This run uses the ASAP7 PDK with modified .lib files. The gates' delay, capacitance and power values were changed, so the results differ from those of the original ASAP7. The other PDK files (.lef, .gds, wire RC) are unchanged.

==> src/rtl/syn_pkg.sv <==
`default_nettype none
// ============================================================================
// Module   : syn_pkg
// Purpose  : Shared types and default timing for the sync-word link
//            (transmitter side and the slave-side receiver it feeds).
// Revision : 1.0 - initial release
// ============================================================================
package syn_pkg;

  // Transmitter frame sequencer states
  typedef enum logic [1:0] {
    IDLE  = 2'd0,
    START = 2'd1,
    DATA  = 2'd2,
    GUARD = 2'd3
  } syn_state_e;

  localparam int SYN_WORD_W    = 8;
  // Receiver detects start after START+1 = 3 high cycles
  localparam int SYN_START_CYC = 3;
  // Receiver bit period BAUD_DIV+1
  localparam int SYN_BIT_CYC   = 5;
  // Shortest guard that lets the receiver return to idle before a new start
  localparam int SYN_GUARD_MIN = 5;

  // Largest of three timing values, used to size the shared cycle counter
  function automatic int syn_max3(input int a, input int b, input int c);
    int m;
    m = (a > b) ? a : b;
    return (m > c) ? m : c;
  endfunction

endpackage
`default_nettype wire

==> src/rtl/syn_tx_buf.sv <==
`default_nettype none
// ============================================================================
// Module   : syn_tx_buf
// Purpose  : One-entry holding register with valid/ready on the write side.
//            The frame sequencer empties it with a single-cycle read strobe.
// Revision : 1.0 - initial release
// ============================================================================
module syn_tx_buf
  import syn_pkg::*;
(
  input  logic                  clk_i,
  input  logic                  rst_i,
  input  logic                  wr_valid_i,
  input  logic [SYN_WORD_W-1:0] wr_data_i,
  input  logic                  rd_i,
  output logic                  full_o,
  output logic [SYN_WORD_W-1:0] data_o
);

  logic                  full_q;
  logic [SYN_WORD_W-1:0] data_q;

  // Read only happens when full and write only when empty, so the two never collide
  always_ff @(posedge clk_i) begin
    if (rst_i) begin
      full_q <= 1'b0;
      data_q <= '0;
    end else if (rd_i) begin
      full_q <= 1'b0;
    end else if (wr_valid_i && !full_q) begin
      full_q <= 1'b1;
      data_q <= wr_data_i;
    end
  end

  assign full_o = full_q;
  assign data_o = data_q;

endmodule
`default_nettype wire

==> src/rtl/syn_tx.sv <==
`default_nettype none
// ============================================================================
// Module   : syn_tx
// Purpose  : Serial sync-word transmitter. Frames each byte as a high start
//            pulse, 8 data bits MSB first, and a low guard gap.
// Options  : SYN_TX_REPEAT_EN - resend the last byte after REPEAT_CYC idle
//            cycles with an empty buffer.
// Revision : 1.0 - initial release
// ============================================================================
module syn_tx
  import syn_pkg::*;
#(
  parameter int START_CYC  = SYN_START_CYC,
  parameter int BIT_CYC    = SYN_BIT_CYC,
  parameter int GUARD_CYC  = 8
`ifdef SYN_TX_REPEAT_EN
  ,
  parameter int REPEAT_CYC = 1000
`endif
) (
  input  logic                  clk_10M,
  input  logic                  rst,
  input  logic                  tx_valid,
  input  logic [SYN_WORD_W-1:0] tx_data,
  output logic                  tx_ready,
  output logic                  data_to_slave,
  output logic                  busy,
  output logic                  frame_done
);

  localparam int CW = $clog2(syn_max3(START_CYC, BIT_CYC, GUARD_CYC) + 1);
  localparam logic [CW-1:0] c_START_LAST = CW'(START_CYC - 1);
  localparam logic [CW-1:0] c_BIT_LAST   = CW'(BIT_CYC - 1);
  localparam logic [CW-1:0] c_GUARD_LAST = CW'(GUARD_CYC - 1);
  localparam logic [CW-1:0] c_GUARD_PRE  = CW'(GUARD_CYC - 2);

  syn_state_e            state_q;
  logic [CW-1:0]         cyc_q;
  logic [2:0]            bit_q;
  logic [SYN_WORD_W-1:0] shift_q;
  logic                  line_q;
  logic                  done_q;

  logic                  buf_full;
  logic [SYN_WORD_W-1:0] buf_data;
  logic                  drain_d;
  logic                  start_d;
  logic [SYN_WORD_W-1:0] start_byte_d;

  // A buffered byte is consumed on the same edge the frame starts
  assign drain_d = (state_q == IDLE) && buf_full;

  syn_tx_buf u_buf (
    .clk_i      (clk_10M),
    .rst_i      (rst),
    .wr_valid_i (tx_valid),
    .wr_data_i  (tx_data),
    .rd_i       (drain_d),
    .full_o     (buf_full),
    .data_o     (buf_data)
  );

`ifdef SYN_TX_REPEAT_EN
  localparam int RW = $clog2(REPEAT_CYC + 1);
  localparam logic [RW-1:0] c_REP_LAST = RW'(REPEAT_CYC - 1);

  logic [RW-1:0]         idle_q;
  logic [SYN_WORD_W-1:0] last_q;
  logic                  last_vld_q;
  logic                  rep_d;

  // Repeat only fires with an empty buffer, so a fresh byte always wins
  assign rep_d        = (state_q == IDLE) && !buf_full && last_vld_q && (idle_q == c_REP_LAST);
  assign start_d      = drain_d || rep_d;
  assign start_byte_d = buf_full ? buf_data : last_q;

  // Track idle time and remember the byte of every frame that starts
  always_ff @(posedge clk_10M) begin
    if (rst) begin
      idle_q     <= '0;
      last_q     <= '0;
      last_vld_q <= 1'b0;
    end else if (start_d) begin
      idle_q     <= '0;
      last_q     <= start_byte_d;
      last_vld_q <= 1'b1;
    end else if ((state_q == IDLE) && !buf_full) begin
      idle_q <= (idle_q == c_REP_LAST) ? '0 : idle_q + 1'b1;
    end
  end
`else
  assign start_d      = drain_d;
  assign start_byte_d = buf_data;
`endif

  // Frame sequencer: start pulse, MSB-first data bits, guard gap
  always_ff @(posedge clk_10M) begin
    if (rst) begin
      state_q <= IDLE;
      cyc_q   <= '0;
      bit_q   <= '0;
      shift_q <= '0;
      line_q  <= 1'b0;
      done_q  <= 1'b0;
    end else begin
      done_q <= 1'b0;
      unique case (state_q)
        IDLE: begin
          if (start_d) begin
            state_q <= START;
            shift_q <= start_byte_d;
            line_q  <= 1'b1;
            cyc_q   <= '0;
          end
        end
        START: begin
          if (cyc_q == c_START_LAST) begin
            state_q <= DATA;
            line_q  <= shift_q[SYN_WORD_W-1];
            cyc_q   <= '0;
            bit_q   <= '0;
          end else begin
            cyc_q <= cyc_q + 1'b1;
          end
        end
        DATA: begin
          if (cyc_q == c_BIT_LAST) begin
            cyc_q <= '0;
            if (bit_q == 3'd7) begin
              state_q <= GUARD;
              line_q  <= 1'b0;
              done_q  <= (GUARD_CYC == 1);
            end else begin
              bit_q   <= bit_q + 1'b1;
              shift_q <= {shift_q[SYN_WORD_W-2:0], 1'b0};
              line_q  <= shift_q[SYN_WORD_W-2];
            end
          end else begin
            cyc_q <= cyc_q + 1'b1;
          end
        end
        GUARD: begin
          if (cyc_q == c_GUARD_LAST) begin
            state_q <= IDLE;
            cyc_q   <= '0;
          end else begin
            cyc_q  <= cyc_q + 1'b1;
            // Pulse lands on the final guard cycle
            done_q <= (cyc_q == c_GUARD_PRE);
          end
        end
        default: state_q <= IDLE;
      endcase
    end
  end

  assign tx_ready      = ~buf_full;
  assign data_to_slave = line_q;
  assign busy          = (state_q != IDLE);
  assign frame_done    = done_q;

endmodule
`default_nettype wire

==> config.mk <==
export PLATFORM = asap7
export DESIGN_NAME = syn_tx
export DESIGN_NICKNAME = d
export VERILOG_FILES = /design/src/rtl/syn_pkg.sv /design/src/rtl/syn_tx_buf.sv /design/src/rtl/syn_tx.sv
export SDC_FILE = /design/constraint.sdc
export NUM_CORES = 1
export LEC_CHECK = 0
export ABC_AREA = 1
export ABC_CLOCK_PERIOD_IN_PS = 205
export BUFFER_PORTS_ARGS = -buffer_cell BUFx2_ASAP7_75t_R
export CAP_MARGIN = 20
export CORE_AREA = 1.5 1.5 9.6 9.8
export CORNER = TC
export CTS_BUF_LIST = BUFx4_ASAP7_75t_R
export DETAILED_ROUTE_END_ITERATION = 6
export DIE_AREA = 0 0 11.1 11.3
export SLEW_MARGIN = 20
export SYNTH_ARGS = -nofsm -noshare
export SYNTH_HDL_FRONTEND = slang
export SYNTH_HIERARCHICAL = 1
export SYNTH_MINIMUM_KEEP_SIZE = 0
export SYNTH_SLANG_ARGS = --single-unit
export TC_NLDM_LIB_FILES = /design/modified/asap7sc7p5t_AO_RVT_TT_nldm_211120.lib /design/modified/asap7sc7p5t_INVBUF_RVT_TT_nldm_220122.lib /design/modified/asap7sc7p5t_OA_RVT_TT_nldm_211120.lib /design/modified/asap7sc7p5t_SIMPLE_RVT_TT_nldm_211120.lib /design/modified/asap7sc7p5t_SEQ_RVT_TT_nldm_220123.lib
==> constraint.sdc <==
# times in ps, capacitances in fF
create_clock -name clk_10M -period 205 [get_ports clk_10M]
set_input_delay 10.25 -clock clk_10M [delete_from_list [all_inputs] [get_ports clk_10M]]
set_output_delay 10.25 -clock clk_10M [all_outputs]
set_load 1 [all_outputs]
==> asap7_excerpts/config.mk <==
# Excerpt of asap7/config.mk
# The design's config.mk overrides what is set with ?=.
export DONT_USE_CELLS          = *x1p*_ASAP7* *xp*_ASAP7*
export DONT_USE_CELLS          += SDF* ICG*
export PLACE_DENSITY ?= 0.60
export MIN_ROUTING_LAYER       ?= M2
export MIN_CLK_ROUTING_LAYER   ?= M4
export MAX_ROUTING_LAYER       ?= M7
==> asap7_excerpts/tech.lef <==
# Excerpt of asap7/lef/asap7_tech_1x_201209.lef
LAYER M2
  TYPE ROUTING ;
  DIRECTION HORIZONTAL ;
  WIDTH 0.018 ;
  PITCH 0.045 0.036 ;
END M2
LAYER M3
  TYPE ROUTING ;
  DIRECTION VERTICAL ;
  PITCH 0.036 ;
  WIDTH 0.018 ;
END M3
LAYER M4
  TYPE ROUTING ;
  DIRECTION HORIZONTAL ;
  PITCH 0.048 ;
  WIDTH 0.024 ;
END M4
LAYER M5
  TYPE ROUTING ;
  DIRECTION VERTICAL ;
  PITCH 0.048 ;
  WIDTH 0.024 ;
END M5
LAYER M6
  TYPE ROUTING ;
  DIRECTION HORIZONTAL ;
  PITCH 0.064 ;
  WIDTH 0.032 ;
END M6
LAYER M7
  TYPE ROUTING ;
  DIRECTION VERTICAL ;
  PITCH 0.064 ;
  WIDTH 0.032 ;
  TYPE ROUTING ;
  DIRECTION VERTICAL ;
END M7
# Excerpt of asap7/lef/asap7sc7p5t_28_R_1x_220121a.lef
SITE asap7sc7p5t
  CLASS CORE ;
  SIZE 0.054 BY 0.270 ;
END asap7sc7p5t
==> asap7_excerpts/setRC.tcl <==
# Excerpt of asap7/setRC.tcl
# kohm/um and fF/um, for estimates until the routed wires are extracted.
set_layer_rc -layer M2 -resistance 4.62311E-02 -capacitance 1.84542E-01
set_layer_rc -layer M3 -resistance 3.63251E-02 -capacitance 1.53955E-01
set_layer_rc -layer M4 -resistance 2.03083E-02 -capacitance 1.89434E-01
set_layer_rc -layer M5 -resistance 1.93005E-02 -capacitance 1.71593E-01
set_layer_rc -layer M6 -resistance 1.18619E-02 -capacitance 1.76146E-01
set_layer_rc -layer M7 -resistance 1.25311E-02 -capacitance 1.47030E-01
set_wire_rc -signal -resistance 3.23151E-02 -capacitance 1.73323E-01
set_wire_rc -clock -resistance 5.13971E-02 -capacitance 1.44549E-01
==> asap7_excerpts/modified/cells.lib <==
/* modified .lib (not the original values) */
/* An excerpt, not the whole library; the values are the modified ones that the flow read. Cells:
   for some kinds of gate, the type with the most total area after synthesis of run 1. Some cells of
   the worst setup path after layout of run 1 are included. Some of that path's arcs have their
   delay table, with only the index points near the path's slews and loads. Where several tables fit
   an arc's edges, the slowest sets its delay; tables that set no delay on this path are left out.
   Further tables are examples, with their first few index points only. All files have the units and
   conditions of the first. Other cells, attributes and tables are omitted. */
/* /design/modified/asap7sc7p5t_AO_RVT_TT_nldm_211120.lib (modified) */
library (asap7sc7p5t_AO_RVT_TT_nldm_211120) {
  delay_model : table_lookup;
  capacitive_load_unit (1,ff);
  leakage_power_unit : "1pW";
  time_unit : "1ps";
  voltage_unit : "1V";
  nom_voltage : 0.7;
  lu_table_template (delay_template_7x7_x1) {
    variable_1 : input_net_transition;
    variable_2 : total_output_net_capacitance;
  }
  cell (AOI21x1_ASAP7_75t_R) {
    area : 0.11664;
    leakage_power () {
      value : 165.047;
    }
    pin (Y) {
      direction : output;
      function : "(!A1 * !B) + (!A2 * !B)";
      max_capacitance : 23.04;
      timing () {
        related_pin : "A2";
        timing_sense : negative_unate;
        timing_type : combinational;
        cell_fall (delay_template_7x7_x1) {
          index_1 ("10, 20");
          index_2 ("0.36, 0.72");
          values ( \
            "5.21815, 5.9562", \
            "6.39104, 7.23683" \
          );
        }
      }
    }
    pin (A1) {
      direction : input;
      capacitance : 0.979018;
    }
    pin (A2) {
      direction : input;
      capacitance : 0.847694;
    }
    pin (B) {
      direction : input;
      capacitance : 0.998246;
    }
  }
}
/* /design/modified/asap7sc7p5t_INVBUF_RVT_TT_nldm_220122.lib (modified) */
library (asap7sc7p5t_INVBUF_RVT_TT_nldm_211120) {
  lu_table_template (delay_template_7x7_x1) {
    variable_1 : input_net_transition;
    variable_2 : total_output_net_capacitance;
  }
  cell (BUFx3_ASAP7_75t_R) {
    area : 0.08748;
    leakage_power () {
      value : 182.126;
    }
    pin (Y) {
      direction : output;
      function : "A";
      max_capacitance : 92.16;
      timing () {
        related_pin : "A";
        timing_sense : positive_unate;
        timing_type : combinational;
        cell_rise (delay_template_7x7_x1) {
          index_1 ("5, 10, 20");
          index_2 ("1.44, 2.88, 5.76");
          values ( \
            "13.4956, 15.6138, 19.3286", \
            "15.055, 17.1627, 20.8752", \
            "17.9514, 20.0381, 23.7257" \
          );
        }
      }
    }
    pin (A) {
      direction : input;
      capacitance : 0.572927;
    }
  }
  cell (INVx1_ASAP7_75t_R) {
    area : 0.04374;
    leakage_power () {
      value : 85.9468;
    }
    pin (Y) {
      direction : output;
      function : "!A";
      max_capacitance : 46.08;
    }
    pin (A) {
      direction : input;
      capacitance : 0.52074;
    }
  }
  cell (INVx2_ASAP7_75t_R) {
    area : 0.05832;
    pin (Y) {
      direction : output;
      function : "!A";
      max_capacitance : 92.16;
      timing () {
        related_pin : "A";
        timing_sense : negative_unate;
        timing_type : combinational;
        cell_fall (delay_template_7x7_x1) {
          index_1 ("20, 40");
          index_2 ("2.88, 5.76");
          values ( \
            "8.30554, 11.5883", \
            "11.0558, 15.5082" \
          );
        }
      }
    }
    pin (A) {
      direction : input;
      capacitance : 1.00196;
    }
  }
}
/* /design/modified/asap7sc7p5t_OA_RVT_TT_nldm_211120.lib (modified) */
library (asap7sc7p5t_OA_RVT_TT_nldm_211120) {
  lu_table_template (delay_template_7x7_x1) {
    variable_1 : input_net_transition;
    variable_2 : total_output_net_capacitance;
  }
  power_lut_template (power_template_7x7_x1) {
    variable_1 : input_transition_time;
    variable_2 : total_output_net_capacitance;
  }
  cell (OAI21x1_ASAP7_75t_R) {
    area : 0.11664;
    leakage_power () {
      value : 145.688;
    }
    pin (Y) {
      direction : output;
      function : "(!A1 * !A2) + (!B)";
      max_capacitance : 46.08;
      timing () {
        related_pin : "B";
        timing_sense : negative_unate;
        timing_type : combinational;
        when : "(!A1 * A2)";
        cell_fall (delay_template_7x7_x1) {
          index_1 ("20, 40");
          index_2 ("2.88, 5.76");
          values ( \
            "10.4614, 14.8854", \
            "13.5338, 18.5676" \
          );
        }
      }
      internal_power () {
        related_pin : "B";
        when : "(!A1 * A2)";
        rise_power (power_template_7x7_x1) {
          index_1 ("5, 10");
          index_2 ("0.72, 1.44, 2.88");
          values ( \
            "0.22101, 0.223384, 0.227198", \
            "0.214573, 0.218872, 0.220435" \
          );
        }
      }
    }
    pin (A1) {
      direction : input;
      capacitance : 0.967788;
    }
    pin (A2) {
      direction : input;
      capacitance : 0.828672;
    }
    pin (B) {
      direction : input;
      capacitance : 1.0881;
    }
  }
}
/* /design/modified/asap7sc7p5t_SIMPLE_RVT_TT_nldm_211120.lib (modified) */
library (asap7sc7p5t_SIMPLE_RVT_TT_nldm_211120) {
  lu_table_template (delay_template_7x7_x1) {
    variable_1 : input_net_transition;
    variable_2 : total_output_net_capacitance;
  }
  power_lut_template (power_template_7x7_x1) {
    variable_1 : input_transition_time;
    variable_2 : total_output_net_capacitance;
  }
  cell (AND3x1_ASAP7_75t_R) {
    area : 0.08748;
    leakage_power () {
      value : 172.3;
    }
    pin (Y) {
      direction : output;
      function : "(A * B * C)";
      max_capacitance : 46.08;
      timing () {
        related_pin : "A";
        timing_sense : positive_unate;
        timing_type : combinational;
        cell_rise (delay_template_7x7_x1) {
          index_1 ("5, 10, 20");
          index_2 ("0.72, 1.44");
          values ( \
            "13.1419, 15.4114", \
            "13.9194, 16.2172", \
            "15.6391, 17.8708" \
          );
        }
      }
    }
    pin (A) {
      direction : input;
      capacitance : 0.619243;
    }
    pin (B) {
      direction : input;
      capacitance : 0.580666;
    }
    pin (C) {
      direction : input;
      capacitance : 0.579904;
    }
  }
  cell (NAND2x1_ASAP7_75t_R) {
    area : 0.08748;
    leakage_power () {
      value : 140.503;
    }
    pin (Y) {
      direction : output;
      function : "(!A) + (!B)";
      max_capacitance : 46.08;
      timing () {
        related_pin : "B";
        timing_sense : negative_unate;
        timing_type : combinational;
        cell_rise (delay_template_7x7_x1) {
          index_1 ("10, 20, 40, 80");
          index_2 ("0.72, 1.44, 2.88");
          values ( \
            "8.23122, 10.6666, 15.4243", \
            "10.7798, 13.5917, 18.3477", \
            "14.3985, 18.235, 24.2078", \
            "19.5637, 24.8642, 32.9557" \
          );
        }
      }
    }
    pin (A) {
      direction : input;
      capacitance : 0.831754;
    }
    pin (B) {
      direction : input;
      capacitance : 0.831878;
    }
  }
  cell (NOR2x2_ASAP7_75t_R) {
    area : 0.1458;
    leakage_power () {
      value : 196.951;
    }
    pin (Y) {
      direction : output;
      function : "(!A * !B)";
      max_capacitance : 92.16;
      timing () {
        related_pin : "A";
        timing_sense : negative_unate;
        timing_type : combinational;
        cell_fall (delay_template_7x7_x1) {
          index_1 ("40, 80");
          index_2 ("5.76, 11.52");
          values ( \
            "19.5957, 26.454", \
            "26.4151, 35.5594" \
          );
        }
      }
      internal_power () {
        related_pin : "B";
        rise_power (power_template_7x7_x1) {
          index_1 ("5, 10");
          index_2 ("1.44, 2.88");
          values ( \
            "0.423355, 0.428979", \
            "0.413271, 0.423203" \
          );
        }
      }
    }
    pin (A) {
      direction : input;
      capacitance : 1.85356;
    }
    pin (B) {
      direction : input;
      capacitance : 1.9688;
    }
  }
  cell (OR3x1_ASAP7_75t_R) {
    area : 0.08748;
    leakage_power () {
      value : 87.92;
    }
    pin (Y) {
      direction : output;
      function : "(A) + (B) + (C)";
      max_capacitance : 46.08;
      timing () {
        related_pin : "A";
        timing_sense : positive_unate;
        timing_type : combinational;
        cell_rise (delay_template_7x7_x1) {
          index_1 ("5, 10");
          index_2 ("0.72, 1.44");
          values ( \
            "9.97853, 12.2737", \
            "11.2353, 13.5262" \
          );
        }
      }
    }
    pin (A) {
      direction : input;
      capacitance : 0.68615;
    }
    pin (B) {
      direction : input;
      capacitance : 0.641552;
    }
    pin (C) {
      direction : input;
      capacitance : 0.641884;
    }
  }
}
/* /design/modified/asap7sc7p5t_SEQ_RVT_TT_nldm_220123.lib (modified) */
library (asap7sc7p5t_SEQ_RVT_TT_nldm_220123) {
  lu_table_template (delay_template_7x7) {
    variable_1 : input_net_transition;
    variable_2 : total_output_net_capacitance;
  }
  power_lut_template (passive_power_template_7x1) {
    variable_1 : input_transition_time;
  }
  cell (DFFHQNx1_ASAP7_75t_R) {
    area : 0.2916;
    leakage_power () {
      value : 248.116;
    }
    pin (QN) {
      direction : output;
      function : "IQN";
      max_capacitance : 46.08;
      timing () {
        related_pin : "CLK";
        timing_sense : non_unate;
        timing_type : rising_edge;
        cell_rise (delay_template_7x7) {
          index_1 ("20, 40");
          index_2 ("5.76, 11.52");
          values ( \
            "46.0162, 59.9605", \
            "49.2048, 63.1571" \
          );
        }
      }
    }
    pin (CLK) {
      direction : input;
      capacitance : 0.479483;
      internal_power () {
        when : "(!D * !QN)";
        fall_power (passive_power_template_7x1) {
          index_1 ("5, 10, 20");
          values ( \
            "0.510715, 0.50766, 0.50241" \
          );
        }
      }
    }
    pin (D) {
      direction : input;
      capacitance : 0.56441;
    }
    ff (IQN,IQNN) {
      clocked_on : "CLK";
      next_state : "!D";
    }
  }
}
# results with the modified .lib
## Cells and area after synthesis of run 1, for the excerpt's cell types

Cells by type:

| cell type | count | area of all instances (µm²) |
|---|---|---|
| DFFHQNx1 | 28 | 8.165 |
| OAI21x1 | 29 | 3.383 |
| NOR2x2 | 11 | 1.604 |
| AOI21x1 | 13 | 1.516 |
| INVx1 | 33 | 1.443 |
| NAND2x1 | 15 | 1.312 |
| AND3x1 | 10 | 0.875 |
| INVx2 | 11 | 0.642 |
| BUFx3 | 2 | 0.175 |
| OR3x1 | 2 | 0.175 |
| types not in the excerpt (13) | 57 | 6.211 |
| total | 211 | 25.500 |

## Slew, load and delay along the final worst setup path of run 1

Loads are pin plus wire capacitance. Wire resistance can move a delay away from a plain table lookup.

| launch | value |
|---|---|
| path type | register -> register |
| launch clock arrival | 47.7 ps |

Arcs:

| cell type | arc | edge in and out | wire delay to the input (ps) | input slew (ps) | fanout | load (fF) | arc delay (ps) |
|---|---|---|---|---|---|---|---|
| DFFHQNx1 | CLK->QN | rise->rise | 0.0 | 25.4 | 7 | 6.24 | 47.8 |
| INVx2 | A->Y | rise->fall | 0.4 | 39.5 | 3 | 3.69 | 12.1 |
| NOR2x2 | B->Y | fall->rise | 0.2 | 14.3 | 8 | 7.15 | 15.6 |
| OAI21x1 | B->Y | rise->fall | 0.7 | 27.6 | 3 | 3.60 | 12.7 |
| NAND2x2 | B->Y | fall->rise | 0.2 | 16.6 | 9 | 10.64 | 24.7 |
| NOR2x2 | A->Y | rise->fall | 1.3 | 47.4 | 8 | 7.81 | 23.2 |
| NAND2x1 | B->Y | fall->rise | 0.6 | 29.3 | 1 | 1.06 | 14.0 |
| AOI21x1 | A2->Y | rise->fall | 0.1 | 14.8 | 1 | 0.67 | 6.5 |

| at the end point | value |
|---|---|
| arrival time | 207.9 ps |
| required time | 251.8 ps |
| slack | 43.9 ps |

# results with the modified .lib
==> results of run 1 <==
## worst max-delay path, cell delays in order (launching register included)
cell and delay, ps:
DFFHQNx1 48, INVx2 12, NOR2x2 16, OAI21x1 13
NAND2x2 25, NOR2x2 23, NAND2x1 14, AOI21x1 6
## layout make-up
type	count	share of cell area
clock buffers	3	0.0103
clock inverters	1	0.00197
inverters	44	0.0703
multi-input cells	134	0.499
flip-flops and latches	28	0.275
well taps	60	0.0590
repair buffers	34	0.0841
## where the power goes
group	switching [mW]	internal, mW
registers	0.0253	0.191
logic	0.206	0.0794
clock network	0.0494	0.0225
total	0.280	0.293
## flip-flops by register name, summed over array words and instances (netlist names)
signal	cells
data_to_slave	1
u_buf/data_o	8
shift_q	8
state_q	2
bit_q	3
frame_done	1
u_buf/full_o	1
cyc_q	4
## cells by family (layout without fill, tap and decap cells)
logic type | Yosys count | after routing | share of synthesized area
simple gates | 73 | 73 | 0.317
compound gates | 61 | 61 | 0.262
buf+inv | 49 | 82 | 0.100
flops | 28 | 28 | 0.320
## per-stage QoR
stage           util  hold slack (ps)
2_1_floorplan      -             11.3
3_3_place_gp   0.428             28.9
3_5_place_dp   0.428             28.8
4_1_cts        0.455             4.47
5_1_grt        0.455             4.15
6_report       0.455             5.39
## worst max path at each step
stage                                  to  slack, ps  depth (start not counted)        from
after floorplan           u_buf/data_o[0]         56                          6  state_q[0]
after global placement         shift_q[3]         48                          5  state_q[1]
after detailed placement       shift_q[5]         44                          5  state_q[1]
after CTS                      shift_q[5]         44                          7  state_q[0]
after global routing           shift_q[1]         35                          7  state_q[0]
final                          shift_q[5]         44                          7  state_q[0]
## routing by layer
| layer | wire length [µm] | track usage | up-vias | part of all wire |
|---|---|---|---|---|
| M2 | 177 | 0.0949 | 907 | 0.43 |
| M6 | 0 | 0 | 0 | 0 |
| M5 | 11 | 0.0139 | 0 | 0.027 |
| M1 | - | - | 739 | - |
| M4 | 23 | 0.0122 | 6 | 0.056 |
| M3 | 199 | 0.0882 | 43 | 0.48 |
| M7 | 0 | 0 | - | 0 |
## layout by cell type (no fill, tap or decap)
cell      netlist  routed
NOR2x1         17      17
AND4x2          1       1
OA21x2          3       3
NAND2x2         2       2
AOI211x1        1       1
BUFx3           2       1
NOR2x2         11      11
INVx2          11      12
AND5x1          1       1
OAI21x1        29      29
AOI21x1        13      13
AND2x6          1       1
NAND2x1        15      15
OR3x1           2       2
BUFx4           0       3
NAND3x1         2       2
NOR3x1          9       9
INVx1          33      33
AND3x1         10      10
AO21x1         15      15
DFFHQNx1       28      28
BUFx2           2      33
AND2x2          2       2
==> results.sh, run 1 <==
export IMPL_status="complete, no violations"
export IMPL_postRouteAntennaNets=0
export IMPL_required_ps=252
export IMPL_rsz0062_at_grt="false"
export IMPL_numCtsBuffers=3
export IMPL_final_area_um2=29.6
export IMPL_clockRootBuffer="BUFx4"
export IMPL_fin_crit_ps=161
export IMPL_cts_tree="done"
export IMPL_synth_seq_area_share=0.320
export IMPL_synth_commonest_cells="33 x INVx1, 29 x OAI21x1, 28 x DFFHQNx1"
export IMPL_worst_slew_margin_rel=0.756
export IMPL_drive_gt1_frac=0.283
export IMPL_preCtsSetupSlack_ps=44.4
export IMPL_wl_um=411
export IMPL_synth_nets=222
export IMPL_synth_cell_types=23
export IMPL_place_port_buffers=14
export IMPL_startpoint_type="flip-flop"
export IMPL_syn_cell_area_um2=25.5
export IMPL_holdBufCountCts=19
export IMPL_yosysMostFrequentCell="INVx1"
export IMPL_cap_violations=0
export IMPL_grt_max_degree=16
export IMPL_cp_end_kind="flip-flop"
export IMPL_synth_top_area_share=0.320
export IMPL_r2r_cells=7
export IMPL_wl_per_cell_um=1.35
export IMPL_grt_overflow=0
export IMPL_detail_route_iter0_violations=12
export IMPL_finalSetupViolations=0
export IMPL_critPathKind="flip-flop to flip-flop"
export IMPL_hold_viol_final=0
export IMPL_power_uw=573
export IMPL_layout_cells_non_filler=304
export IMPL_cts_setup_buffers=0
export IMPL_synth_area_leaders="DFFHQNx1 32%, OAI21x1 13%, NOR2x2 6.3%"
export IMPL_powerDensity_nw_per_um2=19300
export IMPL_vdd_drop_max_v=0.00457
export IMPL_worst_hold_path_endpoint="u_buf/full_o"
export IMPL_path_clk_slew_ps=27
export IMPL_n_fill_cell=364
export IMPL_rrSetupSlack_ps=44
export IMPL_ys_warn_count=33
export IMPL_dp_cells=281
export IMPL_hp_start="tx_valid"
export IMPL_syn_inst=211
export IMPL_max_freq_ghz=6.21
export IMPL_grt_pass1_vias=1647
export IMPL_dr_pass1_iters=2
export IMPL_r2r_end="shift_q[5]"
export IMPL_worst_pin_slew_ps=78.2
export IMPL_rows=30
export IMPL_yosysTopAreaCell="DFFHQNx1"
export IMPL_routabilityCongestion=0.501
export IMPL_ys_async_sr_fraction=0
export IMPL_avgViaCountPerCell=5.58
export IMPL_grt_pass1_wl_um=717
export IMPL_fin_ws_ps=43.9
export IMPL_hold_path_class="input port to flip-flop"
export IMPL_track_usage=0.0432
export IMPL_synth_ff_type="DFFHQNx1"
export IMPL_area_growth_pct=16.2
export IMPL_finalMaxSlewViolations=0
export IMPL_nets=256
export IMPL_reg2reg_from="state_q[0]"
export IMPL_fin_crit_sh=0.786
export IMPL_skew_ps=3.41
export IMPL_worstPathArrival_ps=208
export IMPL_hold_depth=5
export IMPL_multi_input_area_um2=14.8
export IMPL_h_tree_depth=1
export IMPL_cts_sinks=28
export IMPL_die_area_um2=125
export IMPL_crit_path_max_fanout=9
export IMPL_core_area_um2=65.2
export IMPL_die_h_um=11.3
export IMPL_clock_latency_ps=49
export IMPL_place_area_um2=27.9
export IMPL_dr_total_vias=1695
export IMPL_start_util=0.391
export IMPL_yosys_register_bits=28
export IMPL_synth_avg_cell_area_um2=0.121
export IMPL_tns_ps=0
export IMPL_leakage_nw=27.9
export IMPL_antenna_cells=0
export IMPL_clk_path_buf_depth=2
export IMPL_dp_hpwl_um=300
export IMPL_drcViolationCount=0
export IMPL_io_pins=15
export IMPL_register_area_um2=8.16
export IMPL_ctsResizeCount=0
export IMPL_die_x_um=11.1
No activity file was read; power rests on OpenSTA's default activity.
==> inputs of run 2 (changes only) <==
ABC_AREA = 0   (was 1)
ABC_CLOCK_PERIOD_IN_PS = 163   (was 205)
CORE_AREA = 1.5 1.5 9.2 9.4   (was 1.5 1.5 9.6 9.8)
DIE_AREA = 0 0 10.7 10.9   (was 0 0 11.1 11.3)
clock period = 163 ps   (was 205 ps; I/O delays follow)
# results with the modified .lib
==> results.sh, run 2 <==
export IMPL_status="complete, no violations"
export IMPL_final_common_cell="BUFx2"
export IMPL_yosysTopAreaCell="DFFHQNx1"
export IMPL_n_fill_cell=316
export IMPL_worst_slew_margin_rel=0.824
export IMPL_finalSetupViolations=0
export IMPL_hold_path_class="input port to flip-flop"
export IMPL_die_area_um2=117
export IMPL_cp_slowest_cell="DFFHQNx1"
export IMPL_most_common_layout_cells="34 x BUFx2, 28 x DFFHQNx1, 22 x INVx1, 13 x NAND2x1"
export IMPL_skew_ps=2.59
export IMPL_worst_pin_slew_ps=56.3
export IMPL_clk_path_buf_depth=2
export IMPL_numCtsBuffers=3
export IMPL_grt_pass1_wl_um=687
export IMPL_startpoint_type="flip-flop"
export IMPL_detail_route_iter0_violations=38
export IMPL_grt_max_degree=19
export IMPL_clock_latency_ps=47
export IMPL_final_area_um2=26.5
export IMPL_tns_ps=0
export IMPL_path_clk_slew_ps=24
export IMPL_syn_inst=178
export IMPL_dr_total_vias=1626
export IMPL_yosys_register_bits=28
export IMPL_vdd_drop_max_v=0.00317
export IMPL_synth_area_leaders="DFFHQNx1 36%, AOI211x1 9.1%, OA211x2 5.1%"
export IMPL_die_x_um=10.7
export IMPL_rrSetupSlack_ps=9
export IMPL_clockRootBuffer="BUFx4"
export IMPL_ys_async_sr_fraction=0
export IMPL_ys_warn_count=33
export IMPL_hold_viol_final=0
export IMPL_die_h_um=10.9
export IMPL_required_ps=203
export IMPL_path_cells="BUFx6f > AND3x1 > INVx1 > AND5x1 > BUFx2 > AO21x2"
export IMPL_track_usage=0.0439
export IMPL_routabilityCongestion=0.497
export IMPL_synth_cell_types=30
export IMPL_powerDensity_nw_per_um2=15100
export IMPL_syn_cell_area_um2=23.0
export IMPL_wl_per_cell_um=1.50
export IMPL_cts_sinks=28
export IMPL_preCtsSetupSlack_ps=10.2
export IMPL_worstPathArrival_ps=194
export IMPL_place_port_buffers=14
export IMPL_max_freq_ghz=6.50
export IMPL_synth_commonest_cells="28 x DFFHQNx1, 22 x INVx1, 13 x NAND2x1"
export IMPL_cap_violations=0
export IMPL_core_area_um2=58.0
export IMPL_avgViaCountPerCell=6.21
export IMPL_dp_hpwl_um=298
export IMPL_cts_tree="done"
export IMPL_synth_nets=189
export IMPL_critPathKind="flip-flop to flip-flop"
export IMPL_drcViolationCount=0
export IMPL_nets=219
export IMPL_antenna_cells=0
export IMPL_start_util=0.396
export IMPL_io_pins=15
export IMPL_wl_um=393
export IMPL_ctsResizeCount=0
export IMPL_drive_gt1_frac=0.374
export IMPL_yosysMostFrequentCell="DFFHQNx1"
export IMPL_dr_pass1_iters=2
export IMPL_final_util=0.456
export IMPL_rsz0062_at_grt="false"
export IMPL_postRouteAntennaNets=0
export IMPL_synth_avg_cell_area_um2=0.129
export IMPL_fin_ws_ps=9.20
export IMPL_grt_pass1_vias=1577
export IMPL_fin_crit_sh=0.944
export IMPL_grt_overflow=0
export IMPL_synth_ff_type="DFFHQNx1"
export IMPL_cpPeakStageDelay_ps=34
export IMPL_crit_path_max_fanout=11
export IMPL_synth_top_area_share=0.356
export IMPL_synth_seq_area_share=0.356
export IMPL_h_tree_depth=1
export IMPL_finalMaxSlewViolations=0
export IMPL_area_growth_pct=15.2
export IMPL_holdWs_ps=3.45
export IMPL_place_area_um2=24.7
export IMPL_leakage_nw=26.0
export IMPL_rows=28
export IMPL_cp_end_kind="flip-flop"
export IMPL_fin_crit_ps=154
[run 2: worst paths after layout]
| kind | start | depth (start not counted) | to |
|---|---|---|---|
| max | state_q[0] | 6 | u_buf/data_o[4] |
| min | tx_valid | 3 | u_buf/full_o |
| max reg2reg | state_q[0] | 6 | u_buf/data_o[4] |
| min reg2reg | shift_q[5] | 1 | shift_q[5] |
[run 2: kinds of logic (layout without fill, tap and decap cells)]
| kind of cell | count (synthesis) | count (layout) | synth area share |
|---|---|---|---|
| AND/OR/NAND/NOR | 63 | 63 | 0.264 |
| buffers and inverters | 39 | 67 | 0.112 |
| flip-flops | 28 | 28 | 0.356 |
| AO/OA/AOI/OAI | 48 | 48 | 0.269 |
[run 2: per-layer routing]
metal,track usage,routed length (µm),up-vias,share of wire
M5,0.0115,6,0,0.015
M7,0,0,-,0
M1,-,-,686,-
M3,0.0882,187,77,0.48
M6,0,0,0,0
M2,0.0989,164,855,0.42
M4,0.0137,35,8,0.089
[run 2: through the flow]
step	power (mW)	cells
2_1_floorplan	0.305	178
3_3_place_gp	0.317	239
3_5_place_dp	0.318	239
4_1_cts	0.404	262
5_1_grt	0.416	262
6_report	0.401	262
[run 2: critical path: cells and delay by family (launching register included)]
family | cells | cell delay, ps
AND/OR/NAND/NOR | 2 | 45
flip-flops | 1 | 34
AO/OA/AOI/OAI | 1 | 9
buffers and inverters | 3 | 55
[run 2: final cells by class]
cell class                 instances  area, µm²  share of cell area
clock buffer                       3      0.306              0.0116
inverter                          25       1.15              0.0435
multi-input combinational        111       12.2               0.462
sequential                        28       8.16               0.309
tap                               56       1.63              0.0617
timing repair buffer              39       2.97               0.112
[run 2: repair_timing]
item	in CTS	in global routing
endpoints found under the hold margin	14	0
setup buffers	0	0
setup endpoints to repair	0	0
hold buffers	20	0
[run 2: power breakdown]
group | internal (mW) | total [mW] | switching (mW) | leakage [nW]
combinational | 0.0384 | 0.101 | 0.0621 | 19.0
sequential | 0.203 | 0.216 | 0.0132 | 6.73
clock | 0.0275 | 0.0839 | 0.0564 | 0.319
